--- config.mk ---
export PLATFORM = asap7
export DESIGN_NAME = fetch_stage
export DESIGN_NICKNAME = d
export VERILOG_FILES = /design/src/rtl/pipe_pkg.sv /design/src/rtl/if_id_reg.sv /design/src/rtl/fetch_stage.sv
export SDC_FILE = /design/constraint.sdc
export NUM_CORES = 1
export LEC_CHECK = 0
export BUFFER_PORTS_ARGS = -buffer_cell BUFx2_ASAP7_75t_R
export CAP_MARGIN = 20
export CORE_MARGIN = 3
export CORE_UTILIZATION = 55
export CORNER = BC
export CTS_CLUSTER_SIZE = 30
export DETAILED_ROUTE_END_ITERATION = 8
export PLACE_DENSITY = 0.8
export SLEW_MARGIN = 20
export SYNTH_ARGS = -nofsm -noshare
export SYNTH_HDL_FRONTEND = slang
export SYNTH_SLANG_ARGS = --single-unit
--- constraint.sdc ---
# times in ps, capacitances in fF
create_clock -name clk -period 480 [get_ports clk]
set_input_delay 24 -clock clk [delete_from_list [all_inputs] [get_ports clk]]
set_output_delay 24 -clock clk [all_outputs]
set_load 5 [all_outputs]
--- src/rtl/pipe_pkg.sv ---
`default_nettype none
// ============================================================================
// Module      : pipe_pkg
// Description : Constants shared by the pipeline stages. These are the
//               datapath width, the instruction width, the reset PC and the
//               bubble encoding that decode recognises as "no instruction".
// Revision    : 1.0 - initial release
// ============================================================================
package pipe_pkg;

  // Address/data width of the core.
  localparam int XLEN = 32;

  // Instruction word width. This is also the IF/ID instr field width.
  localparam int ILEN = 32;

  // PC loaded on reset.
  localparam logic [XLEN-1:0] RESET_PC = 32'h0000_0000;

  // Bubble written into IF/ID. This is addi x0,x0,0.
  localparam logic [ILEN-1:0] NOP_INSTR = 32'h0000_0013;

  // IF/ID field widths: pc, pc4, instr, valid.
  localparam int IF_ID_PC_W    = XLEN;
  localparam int IF_ID_PC4_W   = XLEN;
  localparam int IF_ID_INSTR_W = ILEN;
  localparam int IF_ID_VALID_W = 1;

endpackage : pipe_pkg
`default_nettype wire

--- src/rtl/if_id_reg.sv ---
`default_nettype none
// ============================================================================
// Module      : if_id_reg
// Description : IF/ID pipeline register with bubble, hold and load controls.
//               If both bubble and hold are asserted, the bubble wins.
//               A bubble loads NOP_INSTR with valid=0. The bubble still
//               records the pc/pc4 that were presented.
// Ports       : clk, rst        - clock, async active-high reset
//               i_hold          - keep current contents
//               i_bubble        - load a bubble
//               i_pc/i_pc4      - PC and PC+4 of the incoming word
//               i_instr         - incoming instruction word
//               o_pc/o_pc4/o_instr/o_valid - registered IF/ID contents
//               o_load_valid    - a real instruction is loaded this cycle
// Revision    : 1.0 - initial release
// ============================================================================
module if_id_reg #(
  parameter int                          XLEN      = pipe_pkg::XLEN,
  parameter logic [pipe_pkg::ILEN-1:0]   NOP_INSTR = pipe_pkg::NOP_INSTR
) (
  input  logic                      clk,
  input  logic                      rst,
  input  logic                      i_hold,
  input  logic                      i_bubble,
  input  logic [XLEN-1:0]           i_pc,
  input  logic [XLEN-1:0]           i_pc4,
  input  logic [pipe_pkg::ILEN-1:0] i_instr,
  output logic [XLEN-1:0]           o_pc,
  output logic [XLEN-1:0]           o_pc4,
  output logic [pipe_pkg::ILEN-1:0] o_instr,
  output logic                      o_valid,
  output logic                      o_load_valid
);

  logic [XLEN-1:0]           r_pc;
  logic [XLEN-1:0]           r_pc4;
  logic [pipe_pkg::ILEN-1:0] r_instr;
  logic                      r_valid;

  assign o_load_valid = !i_bubble && !i_hold;

  always_ff @(posedge clk or posedge rst) begin
    if (rst) begin
      r_pc    <= '0;
      r_pc4   <= '0;
      r_instr <= NOP_INSTR;
      r_valid <= 1'b0;
    end else if (i_bubble) begin
      r_pc    <= i_pc;
      r_pc4   <= i_pc4;
      r_instr <= NOP_INSTR;
      r_valid <= 1'b0;
    end else if (!i_hold) begin
      r_pc    <= i_pc;
      r_pc4   <= i_pc4;
      r_instr <= i_instr;
      r_valid <= 1'b1;
    end
  end

  assign o_pc    = r_pc;
  assign o_pc4   = r_pc4;
  assign o_instr = r_instr;
  assign o_valid = r_valid;

endmodule : if_id_reg
`default_nettype wire

--- src/rtl/fetch_stage.sv ---
`default_nettype none
// ============================================================================
// Module      : fetch_stage
// Description : Instruction-fetch stage. It holds the PC and drives the
//               instruction-memory address. It registers the fetched word
//               into IF/ID and counts the valid fetches.
//               A redirect has priority over a stall for the next PC.
//               A redirect or a flush turns the IF/ID load into a bubble.
// Ports       : clk, rst            - clock, async active-high reset
//               stall_i             - hold PC and IF/ID
//               flush_i             - bubble into IF/ID, PC unaffected
//               redirect_i          - taken branch/jump from EX
//               redirect_pc_i       - redirect target (low 2 bits ignored)
//               imem_addr_o         - instruction-memory address (= PC)
//               imem_rdata_i        - combinational read of imem_addr_o
//               if_id_pc_o/_pc4_o   - PC / PC+4 of the IF/ID instruction
//               if_id_instr_o       - IF/ID instruction
//               if_id_valid_o       - IF/ID holds a real instruction
//               fetch_count_o       - valid instructions loaded into IF/ID
// Revision    : 1.0 - initial release
// ============================================================================
module fetch_stage #(
  parameter int                        XLEN      = pipe_pkg::XLEN,
  parameter logic [XLEN-1:0]           RESET_PC  = XLEN'(pipe_pkg::RESET_PC),
  parameter logic [pipe_pkg::ILEN-1:0] NOP_INSTR = pipe_pkg::NOP_INSTR
) (
  input  logic                      clk,
  input  logic                      rst,
  input  logic                      stall_i,
  input  logic                      flush_i,
  input  logic                      redirect_i,
  input  logic [XLEN-1:0]           redirect_pc_i,
  output logic [XLEN-1:0]           imem_addr_o,
  input  logic [pipe_pkg::ILEN-1:0] imem_rdata_i,
  output logic [XLEN-1:0]           if_id_pc_o,
  output logic [XLEN-1:0]           if_id_pc4_o,
  output logic [pipe_pkg::ILEN-1:0] if_id_instr_o,
  output logic                      if_id_valid_o,
  output logic [31:0]               fetch_count_o
);

  import pipe_pkg::*;

  logic [XLEN-1:0] r_pc;
  logic [XLEN-1:0] w_pc4;
  logic [XLEN-1:0] w_redirect_pc;
  logic [XLEN-1:0] w_pc_next;
  logic [31:0]     r_fetch_count;
  logic            w_load_valid;

  // The addition wraps naturally: 0xFFFF_FFFC + 4 = 0.
  assign w_pc4 = r_pc + XLEN'(4);

  // Instructions are word aligned, so the low target bits are dropped.
  assign w_redirect_pc = {redirect_pc_i[XLEN-1:2], 2'b00};

  always_comb begin
    w_pc_next = w_pc4;
    if (redirect_i) begin
      w_pc_next = w_redirect_pc;
    end else if (stall_i) begin
      w_pc_next = r_pc;
    end
  end

  always_ff @(posedge clk or posedge rst) begin
    if (rst) begin
      r_pc <= RESET_PC;
    end else begin
      r_pc <= w_pc_next;
    end
  end

  assign imem_addr_o = r_pc;

  if_id_reg #(
    .XLEN      (XLEN),
    .NOP_INSTR (NOP_INSTR)
  ) u_if_id_reg (
    .clk          (clk),
    .rst          (rst),
    .i_hold       (stall_i),
    .i_bubble     (redirect_i | flush_i),
    .i_pc         (r_pc),
    .i_pc4        (w_pc4),
    .i_instr      (imem_rdata_i),
    .o_pc         (if_id_pc_o),
    .o_pc4        (if_id_pc4_o),
    .o_instr      (if_id_instr_o),
    .o_valid      (if_id_valid_o),
    .o_load_valid (w_load_valid)
  );

  // The counter advances only when IF/ID takes a real instruction.
  // It wraps 0xFFFF_FFFF -> 0.
  always_ff @(posedge clk or posedge rst) begin
    if (rst) begin
      r_fetch_count <= '0;
    end else if (w_load_valid) begin
      r_fetch_count <= r_fetch_count + 32'd1;
    end
  end

  assign fetch_count_o = r_fetch_count;

endmodule : fetch_stage
`default_nettype wire

==> metrics.md, run 1 <==
| Metric | Value |
|---|---|
| Worst-Margin Slew | `195.6 ps` |
| Routed Antenna Nets | `0` |
| Synth Instances | `about 830` |
| Worst Setup End Kind | `flip-flop` |
| Mapped Area | `between 100 and 150 sq um` |
| #FFs+latches synth | `approximately 160` |
| Avg Inst Size Synth | `between 0.1 and 0.15 sq um` |
| CTS tree | `done` |
| Period minus WS final | `~300 ps` |
| Post-CTS setup buffers | `0` |
| Initial core utilization | `between 50% and 60%` |
| Vias per Instance | `between 6 and 7` |
| Largest net degree at the start of global routing | `between 70 and 80` |
| GP Congestion | `roughly 0.56` |
| First-pass GRT wire length | `between 4000 and 5000 microns` |
| Die ar. | `423.8 sq um` |
| Fin nets | `about 1400` |
| Hold Fails Final Rpt | `0` |
| DR WL/cell | `around 2.2 microns` |
| Commonest non-fill, non-tap cell in the layout | `BUFx2` |
| Most used cell, CP | `OR5x1` |
| Sequential share of the synthesized area | `approximately 50%` |
| Total gr overflow | `0` |
| CP arrival | `350 ps` |
| Root Buffer | `BUFx4` |
| Setup Crit Path Kind | `reg -> reg` |
| Fmax | `3390 MHz` |
| Relative slew slack | `38.89%` |
| TritonCTS Buffers | `17` |
| Diode count | `0` |
| Commonest non-fill, non-tap cells in the layout | `361 x BUFx2, 157 x INVx1, 155 x DFFASRHQNx1, 155 x TIEHIx1, 110 x AO21x1` |
| Crit path max-delay cell type | `OR5x1` |
| CP Cell Sequence | `OR5x1 -> OR3x1 -> OR4x1 -> OR5x1 -> OA211x2` |
| Number of global-route vias before repair | `between 8000 and 9000` |
| Fin. max-slew vios | `0` |
| Outcome | `completed` |
| Leakage power | `between 70 and 80 nW` |
| DRT iter0 DRCs | `271` |
| Share of layout cells above drive strength 1 | `44.19%` |
| Part of the cycle the worst path needs | `61.46%` |
| Detailed-router iteration count before antenna repair | `4` |
| Row count | `53` |
| Peak VDD IR | `2916 uV` |
| Total track usage | `8.775%` |
| Power Density | `about 8300 nW/um^2` |
| Final setup fails | `0` |
| Clock transition at path regs | `about 15 ps` |
| Die Wd | `~20 microns` |
| Buffers on Ports | `roughly 220` |
| Startpoint Class | `flip-flop` |
| Crit-path max FO | `14` |
| RSZ-0062 raised after global routing | `false` |
| Largest stage delay, worst path | `roughly 63 ps` |
| Req. time, crit path | `535 ps` |
| H-Tree Depth | `4` |
| Power, Total | `0.001287 W` |
| Core footprint | `207.9 sq um` |
| Vias | `9340` |
| Post-detail-place hpwl | `around 2300 microns` |
| CTS sink cnt | `approximately 160` |
| CTS max path bufs | `2` |
| Die height | `just over 20 microns` |
| Area Overhead vs Synth | `32.60%` |
| Clk_skew | `5.626 ps` |
| Final WL | `roughly 3200 microns` |
| Max-Cap Viols | `0` |
| Num ports | `230` |
| Setup TNS | `0 ps` |
| Hold WC Path Type | `in -> reg` |
| Clock Latency Late Sink | `63 ps` |
| Synth unique cells | `28` |
| Synth Warn # | `1` |
| Remaining DRCs | `0` |
per-stage QoR:
stage | util [%] | setup slack [ps] | cell area (sq um) | hold slack (ps) | cells
6_report | 74.66 | 185.0 | 155.2 | 4.095 | 1439
5_1_grt | 74.66 | 179.8 | 155.2 | 0.7419 | 1439
4_1_cts | 74.62 | 189.2 | 155.1 | 0.4915 | 1438
3_5_place_dp | 67.43 | 190.8 | 140.2 | 38.26 | 1271
3_3_place_gp | 67.12 | 193.9 | 139.5 | 38.15 | 1269
2_1_floorplan | - | 51.27 | 124.0 | 26.30 | 993
power breakdown:
group / internal [W] / switching, W / leakage (nW)
Sequential: 0.000430 / 0.0000394 / 17.7
Combinational: 0.000169 / 0.000218 / 54.8
Clock: 0.000238 / 0.000192 / 4.29
Total: 0.000837 / 0.000450 / 76.8
final cells by class:
cell class	instances	area (sq um)
Inverter	158	6.940
Multi-Input combinational cell	464	47.22
Clock buffer	20	3.907
Sequential cell	155	58.76
Clock inverter	9	0.9914
Timing Repair Buffer	366	27.24
Fill cell	1073	52.68
Tap cell	106	3.091
Tie cell	161	7.042
flip-flops by register name, indices dropped and copies added (netlist names):
| name | flops |
|---|---|
| u_if_id_reg.o_instr | 32 |
| imem_addr_o | 30 |
| u_if_id_reg.o_pc4 | 30 |
| u_if_id_reg.o_valid | 1 |
| u_if_id_reg.o_pc | 30 |
| fetch_count_o | 32 |
worst max-delay path: cells and delay by family (launching register included):
family	cells	cell delay, ps
AND/OR/NAND/NOR	4	199
flip-flops	1	59
AO/OA/AOI/OAI	1	26
cells in the mapped netlist, drive strengths merged:
master / instances / area share, %
AND2: 90 / 6.7
DFFASRHQN: 155 / 50
INV: 158 / 5.9
TIEHI: 1 / 0.037
AOI21: 5 / 0.50
OR2: 9 / 0.67
TIELO: 1 / 0.037
AO31: 1 / 0.20
XOR2: 2 / 0.27
AO21: 110 / 8.2
NOR2: 9 / 0.67
NAND2: 11 / 0.82
BUF: 55 / 3.6
OR3: 47 / 3.5
AO32: 2 / 0.20
OA21: 33 / 2.9
AND3: 28 / 2.1
OA211: 6 / 0.60
AO221: 1 / 0.12
OR5: 9 / 0.90
XNOR2: 52 / 7.2
OA22: 2 / 0.25
OAI21: 25 / 2.5
OR4: 22 / 1.9
final timing paths:
path | from | endpoint | slack (ps) | cells after the start
worst max-delay path | imem_addr_o[2]$_DFFE_PP0P_ | imem_addr_o[20]$_DFFE_PP0P_ | 185 | 5
worst min-delay path | redirect_pc_i[19] | imem_addr_o[19]$_DFFE_PP0P_ | 4 | 4
worst max register to register | imem_addr_o[2]$_DFFE_PP0P_ | imem_addr_o[20]$_DFFE_PP0P_ | 185 | 5
max in group asynchronous | rst | u_if_id_reg.o_pc4[30]$_DFFE_PP0P_ | 360 | 7
min in group asynchronous | rst | u_if_id_reg.o_instr[17]$_DFFE_PP0P_ | 11 | 5
worst min register to register | u_if_id_reg.o_pc[29]$_DFFE_PP0P_ | u_if_id_reg.o_pc[29]$_DFFE_PP0P_ | 40 | 1
what timing repair did:
action | in CTS | in global routing
hold endpoints to repair | 92 | 1
resized for setup | 0 | 0
hold buffers | 138 | 1
logic make-up after synthesis:
kind of cell	after synthesis	synth area share, %
simple gates	225	17.33
xor+xnor	54	7.462
buf+inv	213	9.468
flops	155	50.21
other cells	2	0.07475
compound gates	185	15.46
per-layer routing:
metal	share of wire, %	GRT usage [%]	wire length (microns)	vias up
M7	0	0	0	-
M6	0	0	0	0
M5	4.7	2.764	148	2
M4	16	5.070	494	143
M3	46	17.22	1472	717
M2	33	17.96	1051	5029
M1	-	-	-	3449
No activity file was read; power rests on OpenSTA's default activity.
==> run 2, diff against run 1 <==
clock period = 280 ps   (was 480 ps; I/O delays follow)
==> metrics.md, run 2 (synthesized netlist as in run 1, its figures left out) <==
| Metric | Value |
|---|---|
| Outcome | `completed` |
| Crit path max-delay cell type | `OR5x1` |
| Root Buffer | `BUFx4` |
| M3 wire len | `~1600 microns` |
| Post-detail-place hpwl | `roughly 2300 microns` |
| Sw power | `between 0.0008 and 0.0009 W` |
| Cell Count Post-Placement | `1286` |
| Commonest non-fill, non-tap cells in the layout | `421 x BUFx2, 157 x INVx1, 155 x DFFASRHQNx1, 155 x TIEHIx1, 110 x AO21x1` |
| R2R depth | `5` |
| Die Wd | `a little over 20 microns` |
| CTS tree | `done` |
| Clock Latency Late Sink | `64 ps` |
| Reg power frac | `roughly a third` |
| Startpoint Class | `flip-flop` |
| Final setup fails | `0` |
| Finished layout cell area | `around 160 sq um` |
| Initial core utilization | `56.30%` |
| Finished Layout Cells | `1518` |
| GP Congestion | `approximately 0.57` |
| Largest stage delay, worst path | `between 50 and 60 ps` |
| Vias per Instance | `approximately 6.4` |
| Hold_buf cts | `a little under 200` |
| CP Cell Sequence | `OR5x1 -> OR4x2 -> OR5x1 -> OR4x1 -> XNOR2x1` |
| Post-Place Worst Slack | `between 20 and 30 ps` |
| Routed Antenna Nets | `0` |
| Fin. max-slew vios | `0` |
| PostCTS Resize Cnt | `0` |
| Leakage power | `81.11 nW` |
| Peak VDD IR | `6382 uV` |
| Number of global-route vias before repair | `~9000` |
| DR WL M4 | `~530 microns` |
| Hold Fails Final Rpt | `0` |
| Cell-internal power | `~0.0015 W` |
| Most used cell, CP | `OR5x1` |
| DRT iter0 DRCs | `~280` |
| Share of layout cells above drive strength 1 | `47.24%` |
| Largest net degree at the start of global routing | `100` |
| DP Area | `~140 sq um` |
| Vias | `between 9000 and 10000` |
| Hold WC Path Type | `in -> reg` |
| Post-CTS setup buffers | `0` |
| Power Density | `about 14000 nW/um^2` |
| Part of the cycle the worst path needs | `roughly 91%` |
| CTS sink cnt | `around 160` |
| Reg-to-reg critical path startpoint | `fetch_count_o[1]$_DFFE_PP0P_` |
| Area Overhead vs Synth | `38.10%` |
| Core footprint | `a little over 200 sq um` |
| Total gr overflow | `0` |
| WL M2 | `approximately 1000 microns` |
| H-Tree Depth | `4` |
| Hold Worst Slack | `2.932 ps` |
| CTS max path bufs | `2` |
| Commonest non-fill, non-tap cell in the layout | `BUFx2` |
| First-pass GRT wire length | `roughly 5000 microns` |
| Diode count | `0` |
| Period minus WS final | `255.7 ps` |
| DR WL/cell | `2.180 microns` |
| Buffers on Ports | `between 200 and 250` |
| WHS Endpoint | `u_if_id_reg.o_instr[9]$_DFFE_PP0P_` |
| TritonCTS Buffers | `17` |
| Clock transition at path regs | `roughly 16 ps` |
| Crit-path max FO | `10` |
| Sw Ratio | `35.58%` |
| RSZ-0062 raised after global routing | `false` |
| Comb power frac | `between 30 and 40%` |
| Final WL | `3309 microns` |
| Post-route setup slack | `roughly 24 ps` |
| Remaining DRCs | `0` |
| Row count | `53` |
| CP arrival | `just over 300 ps` |
| Num ports | `230` |
| Req. time, crit path | `roughly 330 ps` |
| Detailed-router iteration count before antenna repair | `4` |
| Setup Crit Path Kind | `reg -> reg` |
| Hold path depth | `5` |
| CP top delay family | `simple AND/OR/NAND/NOR gates` |
| Fmax | `just under 4000 MHz` |
| Relative slew slack | `between 10% and 20%` |
| Max-Cap Viols | `0` |
| Clk_skew | `approximately 5.4 ps` |
| Die height | `between 20 and 25 microns` |
| R2R setup slack | `between 20 and 25 ps` |
| Clock power share | `a little over a third` |
| Hold Startpoint | `imem_rdata_i[9]` |
| Die ar. | `between 400 and 500 sq um` |
| Worst Setup End Kind | `flip-flop` |
| Worst-Margin Slew | `about 290 ps` |
| Fin nets | `between 1000 and 1500` |
| Setup TNS | `0 ps` |
| Buf/Inv on CP | `0` |
| Total track usage | `under 10%` |
| Critical R2R Capture | `fetch_count_o[31]$_DFFE_PP0P_` |
==> run 2: metrics by stage <==
stage / total power, W / util, %
floorplan: 0.001277 / -
global placement: 0.001435 / 67.92
detailed placement: 0.001441 / 67.92
CTS: 0.002299 / 77.68
global route: 0.002362 / 77.75
finish: 0.002297 / 77.75
==> run 2: metal layers <==
metal	global-route usage [%]	vias to the layer above	share of wire, %
M4	5.250	137	16
M3	18.57	831	48
M5	2.404	0	4.2
M6	0	0	0
M1	-	3605	-
M7	0	-	0
M2	18.47	5199	31
==> run 2: area by class of cell <==
class                           count  area (sq um)
Sequential cell                   155         58.76
Multi-Input combinational cell    464         47.17
Fill cell                         977         46.25
Timing Repair Buffer              442         32.76
Tie cell                          161         7.042
Inverter                          158         6.940
Clock buffer                       20         4.010
Tap cell                          106         3.091
Clock inverter                     12         1.852
==> run 2: how the worst max path moves through the flow <==
stage	startpoint	to	slack (ps)	depth (start not counted)
3_3_place_gp	fetch_count_o[1]$_DFFE_PP0P_	fetch_count_o[31]$_DFFE_PP0P_	28	5
6_report	fetch_count_o[1]$_DFFE_PP0P_	fetch_count_o[31]$_DFFE_PP0P_	24	5
5_1_grt	fetch_count_o[1]$_DFFE_PP0P_	fetch_count_o[31]$_DFFE_PP0P_	19	5
3_5_place_dp	fetch_count_o[1]$_DFFE_PP0P_	fetch_count_o[31]$_DFFE_PP0P_	26	5
4_1_cts	fetch_count_o[1]$_DFFE_PP0P_	fetch_count_o[31]$_DFFE_PP0P_	28	5
2_1_floorplan	imem_addr_o[2]$_DFFE_PP0P_	u_if_id_reg.o_pc4[17]$_DFFE_PP0P_	31	7
==> run 2: worst reg2reg max path, delay by kind of cell, from the launching register on <==
kind	cells	stage delay, ps
AND/OR/NAND/NOR	4	180
flip-flops	1	49
XOR/XNOR	1	10
==> run 2: power by group through the flow <==
stage	combinational, W	clock (W)	sequential [W]
2_1_floorplan	0.000471	0	0.000806
3_3_place_gp	0.000627	0	0.000809
3_5_place_dp	0.000630	0	0.000811
4_1_cts	0.000698	0.000804	0.000797
5_1_grt	0.000728	0.000833	0.000801
6_report	0.000699	0.000801	0.000797
==> run 3, diff against run 2 <==
PLACE_DENSITY = 0.83   (was 0.8)
==> metrics.md, run 3 (synthesized netlist as in run 1, its figures left out) <==
| Metric | Value |
|---|---|
| Largest net degree at the start of global routing | `67` |
| Max-Cap Viols | `0` |
| TritonCTS Buffers | `17` |
| # fillers | `roughly 900` |
| CTS tree | `done` |
| Fin. max-slew vios | `0` |
| Fin nets | `1472` |
| Clk_skew | `roughly 6 ps` |
| Setup TNS | `0 ps` |
| Num ports | `230` |
| Failing checks | `hold timing` |
| Number of global-route vias before repair | `between 9000 and 10000` |
| Post-Place Worst Slack | `about 24 ps` |
| Setup Crit Path Kind | `reg -> reg` |
| Commonest non-fill, non-tap cells in the layout | `420 x BUFx2, 157 x INVx1, 155 x DFFASRHQNx1, 155 x TIEHIx1, 110 x AO21x1` |
| Fmax | `~3900 MHz` |
| Vias | `around 10000` |
| Finished layout cell area | `~160 sq um` |
| Finished Layout Cells | `1522` |
| Total track usage | `a little under a tenth` |
| Hold WC Path Type | `in -> async` |
| CTS max path bufs | `2` |
| DRT iter0 DRCs | `280` |
| Cell Count Post-Placement | `~1300` |
| Post-route setup slack | `approximately 25 ps` |
| Row count | `53` |
| Power Density | `14140 nW/um^2` |
| DR WL/cell | `approximately 2.2 microns` |
| Vias per Instance | `roughly 6.5` |
| Core footprint | `207.9 sq um` |
| Share of layout cells above drive strength 1 | `47.39%` |
| Final setup fails | `0` |
| Period minus WS final | `between 200 and 300 ps` |
| Hold Worst Slack | `-2.927 ps` |
| RSZ-0062 raised after global routing | `false` |
| H-Tree Depth | `4` |
| Outcome | `finished with violations` |
| Leakage power | `~81 nW` |
| Commonest non-fill, non-tap cell in the layout | `BUFx2` |
| Root Buffer | `BUFx4` |
| Relative slew slack | `45.20%` |
| Part of the cycle the worst path needs | `about nine tenths` |
| Total gr overflow | `0` |
| Final WL | `3379 microns` |
| Detailed-router iteration count before antenna repair | `4` |
| Die height | `20.59 microns` |
| Initial core utilization | `between 50% and 60%` |
| Worst Setup End Kind | `flip-flop` |
| DP Area | `between 100 and 150 sq um` |
| Req. time, crit path | `approximately 330 ps` |
| Die ar. | `between 400 and 500 sq um` |
| Buffers on Ports | `approximately 220` |
| CP arrival | `slightly above 300 ps` |
| First-pass GRT wire length | `approximately 5000 microns` |
| Remaining DRCs | `0` |
| Worst-Margin Slew | `roughly 180 ps` |
| Startpoint Class | `flip-flop` |
| GP Congestion | `approximately 0.57` |
| PostCTS Resize Cnt | `0` |
| Crit-path max FO | `10` |
| Clock Latency Late Sink | `64 ps` |
| Area Overhead vs Synth | `37.90%` |
| Post-detail-place hpwl | `roughly 2400 microns` |
| CTS sink cnt | `between 150 and 200` |
| Peak VDD IR | `between 5000 and 6000 uV` |
| Diode count | `0` |
| Die Wd | `20.59 microns` |
| Hold Fails Final Rpt | `1` |
| Clock transition at path regs | `between 10 and 15 ps` |
| Routed Antenna Nets | `0` |
| Area of the multi-input gates | `~47 sq um` |
| FF+latch area | `between 50 and 60 sq um` |
[run 3: final timing paths]
| path | startpoint | to | slack, ps | cells past startpoint |
|---|---|---|---|---|
| max | fetch_count_o[1]$_DFFE_PP0P_ | fetch_count_o[26]$_DFFE_PP0P_ | 25 | 5 |
| min | rst | fetch_count_o[5]$_DFFE_PP0P_ | -3 | 4 |
| max reg2reg | fetch_count_o[1]$_DFFE_PP0P_ | fetch_count_o[26]$_DFFE_PP0P_ | 25 | 5 |
| min reg2reg | u_if_id_reg.o_pc[16]$_DFFE_PP0P_ | u_if_id_reg.o_pc[16]$_DFFE_PP0P_ | 40 | 1 |
| max in group asynchronous | rst | fetch_count_o[6]$_DFFE_PP0P_ | 187 | 5 |
| min in group clk | imem_rdata_i[19] | u_if_id_reg.o_instr[19]$_DFFE_PP0P_ | 3 | 5 |
[run 3: routing by layer]
| metal | vias up | track usage [%] | routed length (microns) |
|---|---|---|---|
| M2 | 5278 | 17.90 | 994 |
| M7 | - | 0 | 0 |
| M5 | 0 | 2.810 | 168 |
| M3 | 875 | 18.83 | 1652 |
| M6 | 0 | 0 | 0 |
| M4 | 145 | 5.576 | 563 |
| M1 | 3615 | - | - |
[run 3: through the flow]
stage | hold WS, ps | util (%) | total power, W
floorplan | 16.30 | - | 0.001277
global placement | 28.18 | 68.14 | 0.001437
detailed placement | 28.31 | 68.14 | 0.001445
CTS | 0.01115 | 77.43 | 0.002284
global route | 1.109 | 77.64 | 0.002345
finish | -2.927 | 77.64 | 0.002281
[run 3: where the power goes]
group	switching [W]	leakage (nW)	internal (W)
Sequential	0.0000596	17.7	0.000737
Clock	0.000349	4.64	0.000432
Combinational	0.000394	58.9	0.000310
[run 3: cell type report]
class | instances | share of cell area [%]
inverter | 158 | 4.300
multi-input combinational | 464 | 29.23
tie | 161 | 4.364
clock inverter | 11 | 0.7589
clock buffer | 21 | 2.530
sequential | 155 | 36.41
timing repair buffer | 446 | 20.50
tap | 106 | 1.915
[run 3: worst max-delay path, cell delays in order, from the launching register on]
cell	delay [ps]
DFFASRHQNx1	48
OR5x1	40
OR4x2	41
OR5x1	60
OR4x1	36
XNOR2x1	10
[run 3: timing repair]
action                                 4_1_cts  5_1_grt
endpoints found under the hold margin      121        6
setup buffers                                0        0
hold buffers                               192        6
